### src/rtl/dmem_access_unit.sv
// rtl/dmem_access_unit.sv - multi-cycle load/store initiator for a registered-address data memory
// Sub-word stores are read-modify-write; sub-word loads are lane-selected and extended.
module dmem_access_unit #(
  parameter int DATA_WIDTH = 32,
  parameter int ADDR_WIDTH = 32
) (
  input  logic                  clk,
  input  logic                  rst,
  input  logic                  req_valid,
  output logic                  req_ready,
  input  logic                  req_write,
  input  logic [1:0]            req_size,
  input  logic                  req_signed,
  input  logic [ADDR_WIDTH-1:0] req_addr,
  input  logic [DATA_WIDTH-1:0] req_wdata,
  output logic                  resp_valid,
  output logic [DATA_WIDTH-1:0] resp_rdata,
  output logic                  resp_error,
  output logic [ADDR_WIDTH-1:0] mem_addr,
  output logic [DATA_WIDTH-1:0] mem_wdata,
  output logic                  mem_we,
  input  logic [DATA_WIDTH-1:0] mem_rdata
);

  typedef enum logic [2:0] {
    S_IDLE,
    S_ISSUE,
    S_CAPTURE,
    S_ISSUE_W,
    S_RESP
  } state_t;

  state_t          r_state;
  logic            r_write;
  logic [1:0]      r_size;
  logic            r_signed;
  logic [1:0]      r_off;
  logic [15:0]     r_wdata;

  logic                  w_accept;
  logic                  w_illegal;
  logic [7:0]            w_byte;
  logic [15:0]           w_half;
  logic [DATA_WIDTH-1:0] w_load_ext;
  logic [DATA_WIDTH-1:0] w_merged;

  assign req_ready = (r_state == S_IDLE);
  assign w_accept  = req_valid && req_ready;
  assign w_illegal = (req_size == 2'd3) ||
                     (req_size == 2'd1 && req_addr[0]) ||
                     (req_size == 2'd2 && req_addr[1:0] != 2'b00);

  // Little-endian lane pick from the word returned in CAPTURE.
  assign w_byte = mem_rdata[{r_off, 3'b000} +: 8];
  assign w_half = r_off[1] ? mem_rdata[31:16] : mem_rdata[15:0];

  always_comb begin
    case (r_size)
      2'd0:    w_load_ext = {{(DATA_WIDTH-8){r_signed & w_byte[7]}}, w_byte};
      2'd1:    w_load_ext = {{(DATA_WIDTH-16){r_signed & w_half[15]}}, w_half};
      default: w_load_ext = mem_rdata;
    endcase
  end

  always_comb begin
    w_merged = mem_rdata;
    if (r_size == 2'd0)
      w_merged[{r_off, 3'b000} +: 8] = r_wdata[7:0];
    else
      w_merged[{r_off[1], 4'b0000} +: 16] = r_wdata[15:0];
  end

  always_ff @(posedge clk or posedge rst) begin
    if (rst) begin
      r_state    <= S_IDLE;
      r_write    <= 1'b0;
      r_size     <= 2'd0;
      r_signed   <= 1'b0;
      r_off      <= 2'd0;
      r_wdata    <= '0;
      mem_addr   <= '0;
      mem_wdata  <= '0;
      mem_we     <= 1'b0;
      resp_valid <= 1'b0;
      resp_rdata <= '0;
      resp_error <= 1'b0;
    end else begin
      case (r_state)
        S_IDLE: begin
          if (w_accept) begin
            r_write  <= req_write;
            r_size   <= req_size;
            r_signed <= req_signed;
            r_off    <= req_addr[1:0];
            r_wdata  <= req_wdata[15:0];
            if (w_illegal) begin
              resp_valid <= 1'b1;
              resp_error <= 1'b1;
              resp_rdata <= '0;
              r_state    <= S_RESP;
            end else begin
              mem_addr <= {req_addr[ADDR_WIDTH-1:2], 2'b00};
              if (req_write && req_size == 2'd2) begin
                mem_wdata <= req_wdata;
                mem_we    <= 1'b1;
              end else begin
                mem_we <= 1'b0;
              end
              r_state <= S_ISSUE;
            end
          end
        end
        S_ISSUE: begin
          mem_we <= 1'b0;
          if (r_write && r_size == 2'd2) begin
            resp_valid <= 1'b1;
            resp_error <= 1'b0;
            resp_rdata <= '0;
            r_state    <= S_RESP;
          end else begin
            r_state <= S_CAPTURE;
          end
        end
        S_CAPTURE: begin
          if (!r_write) begin
            resp_rdata <= w_load_ext;
            resp_valid <= 1'b1;
            resp_error <= 1'b0;
            r_state    <= S_RESP;
          end else begin
            mem_wdata <= w_merged;
            mem_we    <= 1'b1;
            r_state   <= S_ISSUE_W;
          end
        end
        S_ISSUE_W: begin
          mem_we     <= 1'b0;
          resp_valid <= 1'b1;
          resp_error <= 1'b0;
          resp_rdata <= '0;
          r_state    <= S_RESP;
        end
        S_RESP: begin
          resp_valid <= 1'b0;
          resp_error <= 1'b0;
          resp_rdata <= '0;
          r_state    <= S_IDLE;
        end
        default: r_state <= S_IDLE;
      endcase
    end
  end

endmodule
### config.mk
export PLATFORM = asap7
export DESIGN_NAME = dmem_access_unit
export DESIGN_NICKNAME = d
export VERILOG_FILES = /design/src/rtl/dmem_access_unit.sv
export SDC_FILE = /design/constraint.sdc
export NUM_CORES = 1
export LEC_CHECK = 0
export BUFFER_PORTS_ARGS = -buffer_cell BUFx2_ASAP7_75t_R
export CAP_MARGIN = 20
export CORE_ASPECT_RATIO = 1.2
export CORE_UTILIZATION = 50
export CORNER = TC
export DETAILED_ROUTE_END_ITERATION = 8
export GPL_ROUTABILITY_DRIVEN = 0
export PLACE_DENSITY = 0.76
export SLEW_MARGIN = 5
export SYNTH_ARGS = -nofsm -noshare
export SYNTH_HDL_FRONTEND = slang
export SYNTH_SLANG_ARGS = --single-unit
### constraint.sdc
# times in ps, capacitances in fF
create_clock -name clk -period 709 [get_ports clk]
set_clock_uncertainty 10 [all_clocks]
set_input_delay 212.7 -clock clk [delete_from_list [all_inputs] [get_ports clk]]
set_output_delay 212.7 -clock clk [all_outputs]
set_load 3 [all_outputs]
==> results of run 1 <==
-- layer usage --
layer	up-vias	part of all wire [%]	track usage, %
M1	3005	-	-
M2	4500	34	26.1
M3	621	47	20.5
M4	130	14	3.46
M5	0	6.1	4.72
M6	0	0	0
M7	-	0	0
-- placed cells by master, fill, tap and decap left out, types with 2 or more instances in the layout --
| master | instances |
|---|---|
| NOR2x1 | 3 |
| OR3x1 | 13 |
| BUFx10 | 20 |
| AND2x2 | 13 |
| NAND2x2 | 2 |
| INVx3 | 3 |
| BUFx2 | 201 |
| OA222x2 | 8 |
| AOI21x1 | 19 |
| NAND2x1 | 109 |
| OA22x2 | 15 |
| OA21x2 | 60 |
| INVx1 | 112 |
| TIELOx1 | 2 |
| AOI22x1 | 8 |
| OR2x2 | 2 |
| BUFx8 | 3 |
| AND2x4 | 2 |
| OA211x2 | 56 |
| AO32x1 | 3 |
| OAI22x1 | 55 |
| TIEHIx1 | 122 |
| INVx4 | 5 |
| OAI21x1 | 34 |
| DFFASRHQNx1 | 122 |
| AO21x1 | 41 |
| BUFx3 | 6 |
-- worst register-to-register path: stages (launching register included) --
cell and delay, ps:
DFFASRHQNx1 87, AND2x4 37, AND2x4 50, AO32x1 62
AOI211x1 38, BUFx3 75, OAI22x1 46
-- power by group through the flow --
| stage | sequential (uW) | clock, uW | combinational (uW) |
|---|---|---|---|
| global placement | 437 | 0 | 703 |
| CTS | 434 | 231 | 710 |
| finish | 434 | 229 | 709 |
| floorplan | 415 | 0 | 627 |
| global route | 441 | 237 | 741 |
| detailed placement | 438 | 0 | 708 |
-- synth_stat cells, drive strengths merged --
cell type / count / area (um^2)
AND2: 15 / 1.43
AO21: 41 / 3.59
AO22: 1 / 0.131
AO32: 3 / 0.350
AOI21: 19 / 2.22
AOI211: 1 / 0.175
AOI22: 8 / 1.17
BUF: 61 / 6.27
DFFASRHQN: 122 / 46.2
INV: 115 / 5.09
NAND2: 111 / 9.83
NOR2: 3 / 0.262
NOR3: 1 / 0.160
OA21: 60 / 6.12
OA211: 56 / 6.53
OA22: 15 / 2.19
OA222: 8 / 1.40
OAI21: 34 / 3.97
OAI22: 55 / 8.02
OR2: 3 / 0.350
OR3: 13 / 1.14
TIEHI: 1 / 0.0437
TIELO: 1 / 0.0437
-- worst max-delay path by stage --
stage / from / to / slack, ps
after floorplan: rst / mem_addr[10] / 159
after global placement: req_size[0] / mem_addr[15] / 190
after detailed placement: req_size[0] / mem_addr[14] / 186
after CTS: r_state[1] / req_ready / 209
after global routing: r_state[1] / req_ready / 201
final: r_state[1] / req_ready / 209
-- per-stage QoR --
| step | area [um^2] | cells | hold WS [ps] |
|---|---|---|---|
| 2_1_floorplan | 112 | 869 | 45.0 |
| 3_3_place_gp | 124 | 1131 | 46.5 |
| 3_5_place_dp | 124 | 1131 | 47.3 |
| 4_1_cts | 130 | 1163 | 46.9 |
| 5_1_grt | 130 | 1163 | 47.8 |
| 6_report | 130 | 1163 | 46.5 |
-- registers in the layout, summed over array words and instances (netlist names), 2 cells and up --
name,flops
mem_wdata,32
resp_rdata,32
mem_addr,30
r_wdata,16
r_state,3
r_off,2
r_size,2
-- kinds of logic (layout without fill, tap and decap cells) --
logic type	count (synthesis)	count (layout)	share of synthesized area, %
flops	122	122	43.3
simple gates	146	146	12.3
buf+inv	176	354	10.6
other cells	2	124	0.0820
compound gates	301	301	33.6
-- layout make-up --
type,instances,area [um^2]
fill,1151,78.2
multi-input combinational,447,49.0
sequential,122,46.2
timing repair buffer,207,15.3
tie,124,5.42
inverter,115,5.12
clock buffer,25,4.78
tap,116,3.38
clock inverter,7,0.612
==> flow_metrics.tcl, run 1 <==
set metrics [dict create \
    outcome "complete, no violations" \
    cp_cell_sequence "AND2x2, NAND2x2, INVx4, BUFx2" \
    clock_latency_ps 83 \
    finalSetupViolCount 0 \
    hold_start "mem_wdata[2]" \
    cts_tree "done" \
    p_seq_share_pct 31.6 \
    cts_resized 0 \
    crit_family "flip-flops" \
    h-tree-depth 4 \
    p_comb_share_pct 51.7 \
    dr_wl_m4_um 340 \
    drive_gt1_share_pct 38.3 \
    antenna_left 0 \
    r2r_slack_ps 277 \
    core_area_um2 208 \
    wl_m3_mm 1.17 \
    peakVddDrop_uv 3390 \
    r2r_cells 6 \
    fin_util_pct 62.4 \
    max_freq_mhz 2000 \
    critPathMaxFanout 10 \
    gr-total-overflow 0 \
    cp-start-kind "register" \
    holdPathStages 1 \
    drt-m2-wl_um 848 \
    slew_headroom_pct 16.7 \
    cp.arrival_ps 278 \
    clock_sinks 122 \
    post_drt_via_cell_ratio 7.10 \
    yosys_warnings 1 \
    p_leak_uw 0.0892 \
    intPower_uw 788 \
    rsz0062_at_grt "false" \
    fin_tns_setup_ps 0 \
    power.switching_uw 583 \
    ios 203 \
    seq_area_frac_synth_pct 43.3 \
    min_period_ps 500 \
    fin_nets 1137 \
    clock_path_buffers 2 \
    cts_buffers 17 \
    die-width_um 15.3 \
    worstSetupEndpointType "output pin" \
    slowest_stage "DFFASRHQNx1" \
    dr_total_vias 8256 \
    finalHoldViolCount 0 \
    routed_wl_mm 2.51 \
    pwr-share-clk_pct 16.7 \
    cpPeakStageDelay_ps 83 \
    place_ws_ps 186 \
    io_buffers 200 \
    rr_endpoint "resp_rdata[8]" \
    num_antenna_cells 0 \
    dpl.hpwl_mm 1.88 \
    period_share_pct 70.6 \
    syn_inst 747 \
    start_util_pct 51.3 \
    dr.pass1.iters 4 \
    post_drt_wl_per_cell_um 2.16 \
    crit_type "register to output pin" \
    critPathBufInv 2 \
    grt_pass1_vias 7266 \
    clk_pin_slew_ps 14 \
    hp-class "register to register" \
    synth.cell_area_um2 107 \
    holdBufCountCts 0 \
    worst_pin_slew_ps 267 \
    cts-root-buf "BUFx4" \
    yosys_register_bits 122 \
    max_cap_violations 0 \
    grtUsageTotal_pct 11.0 \
    holdPathEnd "mem_wdata[2]" \
    grt_pass1_wl_mm 3.87 \
    power_density_nw_per_um2 10600 \
    cp.required_ps 486 \
    drt_iter0_markers 171 \
    rr_startpoint "r_state[2]" \
    num_rows 58 \
    path_depth 4 \
    syn_area_per_cell_um2 0.143 \
    p_sw_share_pct 42.5 \
    p_total_uw 1370 \
    grt_max_degree 66 \
    setup_slack_ps 209 \
    synth_cell_type_count 31 \
    die_h_um 18.0 \
    drv_slew 0 \
    postCtsSetupBuffers 0 \
    dieArea_um2 276 \
    area_delta_synth_final_pct 21.7 \
    drc_errors 0 \
]
No activity file was read; power rests on OpenSTA's default activity.
==> inputs of run 2 (changes only) <==
==> constraint.sdc (replaced) <==
# times in ps, capacitances in fF
create_clock -name clk -period 505 [get_ports clk]
set_clock_uncertainty 10 [all_clocks]
set_input_delay 151.5 -clock clk [delete_from_list [all_inputs] [get_ports clk]]
set_output_delay 151.5 -clock clk [all_outputs]
set_load 3 [all_outputs]
==> run 2 against run 1 <==
  * Power grew 39%
  * Worst hold slack gained 0.17 ps
  * Final cell count grew 0.34%
  * Critical path type unchanged
  * Count of clock-buffer cells in the layout shrank 6
  * Sequential share of layout area shrank 0.11 points
==> flow_metrics.tcl, run 2 (synthesis results as in run 1) <==
set metrics [dict create \
    fin_tns_setup_ps 0 \
    slowest_stage "DFFASRHQNx1" \
    peakVddDrop_uv 5880 \
    finalSetupViolCount 0 \
    worstSetupEndpointType "output pin" \
    rr_endpoint "resp_rdata[26]" \
    place_inst 1136 \
    drt_iter0_markers 234 \
    cp.required_ps 344 \
    rr_startpoint "r_state[2]" \
    crit_family "flip-flops" \
    clock_path_buffers 2 \
    finalHoldViolCount 0 \
    num-fill-cells 1125 \
    clk_pin_slew_ps 14 \
    p_comb_share_pct 52.4 \
    start_util_pct 51.3 \
    p_leak_uw 0.0899 \
    p_sw_share_pct 43.5 \
    routed_wl_mm 2.49 \
    grtUsageTotal_pct 11.1 \
    drc_errors 0 \
    ios 203 \
    drv_slew 0 \
    grt_max_degree 55 \
    cp.arrival_ps 279 \
    slew_headroom_pct 35.5 \
    die_h_um 18.0 \
    cpPeakStageDelay_ps 85 \
    die-width_um 15.3 \
    fin_util_pct 62.6 \
    dieArea_um2 276 \
    post_drt_via_cell_ratio 6.97 \
    cp_cell_sequence "AND2x2, NAND2x2, INVx4, BUFx2" \
    r2r_cells 6 \
    final_cell_mix "BUFx2 (200), DFFASRHQNx1 (122), TIEHIx1 (122), INVx1 (112), NAND2x1 (109)" \
    num_antenna_cells 0 \
    power.switching_uw 827 \
    area_delta_synth_final_pct 22.1 \
    pwr-share-clk_pct 15.6 \
    p_seq_share_pct 32.0 \
    min_period_ps 441 \
    postCtsSetupBuffers 0 \
    critPathBufInv 2 \
    dpl.hpwl_mm 1.89 \
    intPower_uw 1080 \
    grt_pass1_wl_mm 3.91 \
    holdPathStages 1 \
    reg_top3 "mem_wdata x32, resp_rdata x32, mem_addr x30" \
    critPathMaxFanout 10 \
    post_dp_cell_area_um2 125 \
    holdBufCountCts 0 \
    design_area_um2 130 \
    cts_buffers 17 \
    post_drt_wl_per_cell_um 2.13 \
    hp-class "register to register" \
    grt_pass1_vias 7549 \
    r2r_slack_ps 100 \
    clock_sinks 122 \
    cts_resized 0 \
    max_freq_mhz 2270 \
    fin_nets 1142 \
    dr_total_vias 8133 \
    antenna_left 0 \
    worst_pin_slew_ps 206 \
    cts_tree "done" \
    crit_type "register to output pin" \
    max_cap_violations 0 \
    power_density_nw_per_um2 14600 \
    clock_latency_ps 83 \
    drive_gt1_share_pct 38.5 \
    num_rows 58 \
    holdPathEnd "resp_rdata[13]" \
    core_area_um2 208 \
    final_cells 1167 \
    period_share_pct 87.2 \
    io_buffers 200 \
    gr-total-overflow 0 \
    mostFrequentLayoutCell "BUFx2" \
    outcome "complete, no violations" \
    register_area_um2 46.2 \
    h-tree-depth 4 \
    hold_start "resp_rdata[13]" \
    rsz0062_at_grt "false" \
    cp-start-kind "register" \
    multiInputGateArea_um2 49.0 \
    dr.pass1.iters 4 \
    hold_slack_ps 46.6 \
    cts-root-buf "BUFx4" \
]
run 2: cell count changes in the layout (fill, tap and decap cells not counted):
cell	previous run	this run
INVx4	5	4
INVx5	0	3
BUFx6f	1	4
INVx3	3	5
CKINVDCx5p33	0	1
BUFx2	201	200
BUFx8	3	0
BUFx3	6	7
BUFx10	20	19
run 2: final cells by class:
cell class,instances,share of cell area [%]
clock inverter,12,0.996
clock buffer,19,2.90
tie,124,4.16
multi-input combinational,447,37.6
sequential,122,35.5
inverter,115,3.93
tap,116,2.60
timing repair buffer,212,12.3
run 2: per-layer routing:
layer,wire [um],vias up,part of all wire [%],track usage (%)
M1,-,3014,-,-
M2,855,4399,34,26.2
M3,1190,602,48,21.2
M4,315,118,13,3.39
M5,130,0,5.2,4.27
M6,0,0,0,0
M7,0,-,0,0
run 2: worst max-delay path by stage:
stage                            from              to  slack, ps  cells past startpoint
after detailed placement    req_valid   mem_wdata[22]         96                      7
after CTS                  r_state[1]       req_ready         65                      4
after floorplan                   rst    mem_addr[10]         16                      1
after global placement    req_size[0]  resp_rdata[11]         98                      7
final                      r_state[1]       req_ready         64                      4
after global routing       r_state[1]       req_ready         57                      4
run 2: stage by stage:
step / power [uW] / setup WS (ps)
final: 1900 / 64.5
after global routing: 1970 / 57.4
after CTS: 1910 / 65.2
after detailed placement: 1610 / 96.3
after global placement: 1600 / 97.9
after floorplan: 1460 / 16.0
run 2: power groups by stage:
stage	Combinational (uW)	Sequential, uW	Clock (uW)
2_1_floorplan	880	583	0
3_3_place_gp	990	614	0
3_5_place_dp	996	615	0
4_1_cts	1000	609	298
5_1_grt	1050	619	308
6_report	998	609	296
==> inputs of run 3 (changes only) <==
--- a/config.mk
+++ b/config.mk
@@ -7,12 +7,14 @@
 export LEC_CHECK = 0
 export BUFFER_PORTS_ARGS = -buffer_cell BUFx2_ASAP7_75t_R
 export CAP_MARGIN = 20
+export CELL_PAD_IN_SITES_DETAIL_PLACEMENT = 0
+export CELL_PAD_IN_SITES_GLOBAL_PLACEMENT = 1
 export CORE_ASPECT_RATIO = 1.2
-export CORE_UTILIZATION = 50
+export CORE_UTILIZATION = 43
 export CORNER = TC
 export DETAILED_ROUTE_END_ITERATION = 8
 export GPL_ROUTABILITY_DRIVEN = 0
-export PLACE_DENSITY = 0.76
+export PLACE_DENSITY_LB_ADDON = 0.1
 export SLEW_MARGIN = 5
 export SYNTH_ARGS = -nofsm -noshare
 export SYNTH_HDL_FRONTEND = slang
==> run 3 against run 2 <==
  * Fmax is 0.23% higher
  * Power is 1.7% higher
  * Combinational power hardly changed
  * Global-route usage is 1.0 points lower
  * Die area is 14% higher
  * Routed wire length is 4.5% higher
  * Count of clock-buffer cells in the layout is 8 higher
==> flow_metrics.tcl, run 3 (synthesis results as in run 1) <==
set metrics [dict create \
    max_freq_mhz 2280 \
    cts-root-buf "BUFx4" \
    dr_total_vias 8072 \
    io_buffers 200 \
    routed_wl_mm 2.60 \
    cts_tree "done" \
    outcome "complete, no violations" \
    slowest_stage "DFFASRHQNx1" \
    num_antenna_cells 0 \
    crit_type "register to output pin" \
    finalHoldViolCount 0 \
    place_inst 1148 \
    fin_tns_setup_ps 0 \
    cp.arrival_ps 278 \
    min_period_ps 440 \
    p_total_uw 1940 \
    postCtsSetupBuffers 0 \
    clock_sinks 122 \
    post_drt_via_cell_ratio 6.85 \
    cp.required_ps 344 \
    num_rows 63 \
    grt_pass1_wl_mm 4.02 \
    dieArea_um2 315 \
    cpPeakStageDelay_ps 82 \
    max_cap_violations 0 \
    power_density_nw_per_um2 14800 \
    multiInputGateArea_um2 49.0 \
    cp-start-kind "register" \
    dr.pass1.iters 4 \
    cp_cell_sequence "AND2x2, NAND2x2, INVx4, BUFx2" \
    num-fill-cells 1405 \
    hold_slack_ps 46.7 \
    clock_latency_ps 85 \
    slew_headroom_pct 35.4 \
    die_h_um 19.3 \
    area_delta_synth_final_pct 22.7 \
    dpl.hpwl_mm 1.98 \
    reg_top3 "mem_wdata x32, resp_rdata x32, mem_addr x30" \
    final_cell_mix "BUFx2 (203), DFFASRHQNx1 (122), TIEHIx1 (122), INVx1 (112), NAND2x1 (109)" \
    h-tree-depth 4 \
    gr-total-overflow 0 \
    worst_pin_slew_ps 207 \
    rsz0062_at_grt "false" \
    final_cells 1178 \
    critPathMaxFanout 10 \
    ios 203 \
    register_area_um2 46.2 \
    hp-class "register to register" \
    drive_gt1_share_pct 38.6 \
    drt_iter0_markers 219 \
    fin_util_pct 53.8 \
    antenna_left 0 \
    die-width_um 16.4 \
    fin_nets 1144 \
    period_share_pct 87.0 \
    finalSetupViolCount 0 \
    holdBufCountCts 0 \
    grt_max_degree 93 \
    clock_path_buffers 2 \
    drv_slew 0 \
    clk_pin_slew_ps 14 \
    worstSetupEndpointType "output pin" \
    cts_resized 0 \
    mostFrequentLayoutCell "BUFx2" \
    grtUsageTotal_pct 10.1 \
    cts_buffers 17 \
    drc_errors 0 \
    core_area_um2 243 \
    grt_pass1_vias 7362 \
    p_leak_uw 0.0907 \
    post_drt_wl_per_cell_um 2.21 \
    start_util_pct 43.8 \
    peakVddDrop_uv 4370 \
]
[run 3: cell types whose count changed in the layout (fill, tap and decap cells not counted)]
cell / delta
BUFx10: +4
INVx3: -4
BUFx2: +3
INVx5: -3
BUFx3: +2
BUFx8: +1
CKINVDCx5p33: -1
INVx6: -1
[run 3: power by group]
part           internal (uW)  total [uW]  switching [uW]
Clock                    202         317             115
Combinational            441        1010             570
Sequential               475         607             131
Total                   1120        1940             816
[run 3: final timing paths]
path / from / to / slack [ps] / cells past startpoint
worst min register to register: mem_wdata[18] / mem_wdata[18] / 47 / 1
max in group asynchronous: rst / r_wdata[10] / 279 / 3
worst max register to register: r_state[2] / resp_rdata[19] / 127 / 6
min in group asynchronous: rst / mem_addr[23] / 72 / 2
worst min-delay path: mem_wdata[18] / mem_wdata[18] / 47 / 1
worst max-delay path: r_state[1] / req_ready / 65 / 4
[run 3: through the flow]
step                cell area, um^2  worst slack [ps]
finish                          131              65.5
global route                    131              54.2
CTS                             131              63.8
detailed placement              126              99.6
global placement                126               101
floorplan                       112              16.0
[run 3: area by class of cell]
type | count | area share [%]
multi-input cells | 447 | 37.5
flip-flops and latches | 122 | 35.3
repair buffers | 214 | 12.3
tie cells | 124 | 4.14
inverters | 115 | 3.91
clock buffers | 27 | 3.81
well taps | 126 | 2.81
clock inverters | 3 | 0.201
[run 3: critical path: cells and delay by family (launching register included)]
| kind | cells | cell delay [ps] |
|---|---|---|
| DFF | 1 | 82 |
| buffers and inverters | 2 | 50 |
| and+or+nand+nor | 2 | 59 |
[run 3: layer usage]
layer	wire length, um	vias up	GRT usage [%]
M7	0	-	0
M2	983	4439	23.5
M6	1	0	0
M1	-	3017	-
M3	1230	488	19.4
M4	233	126	3.21
M5	149	2	3.76
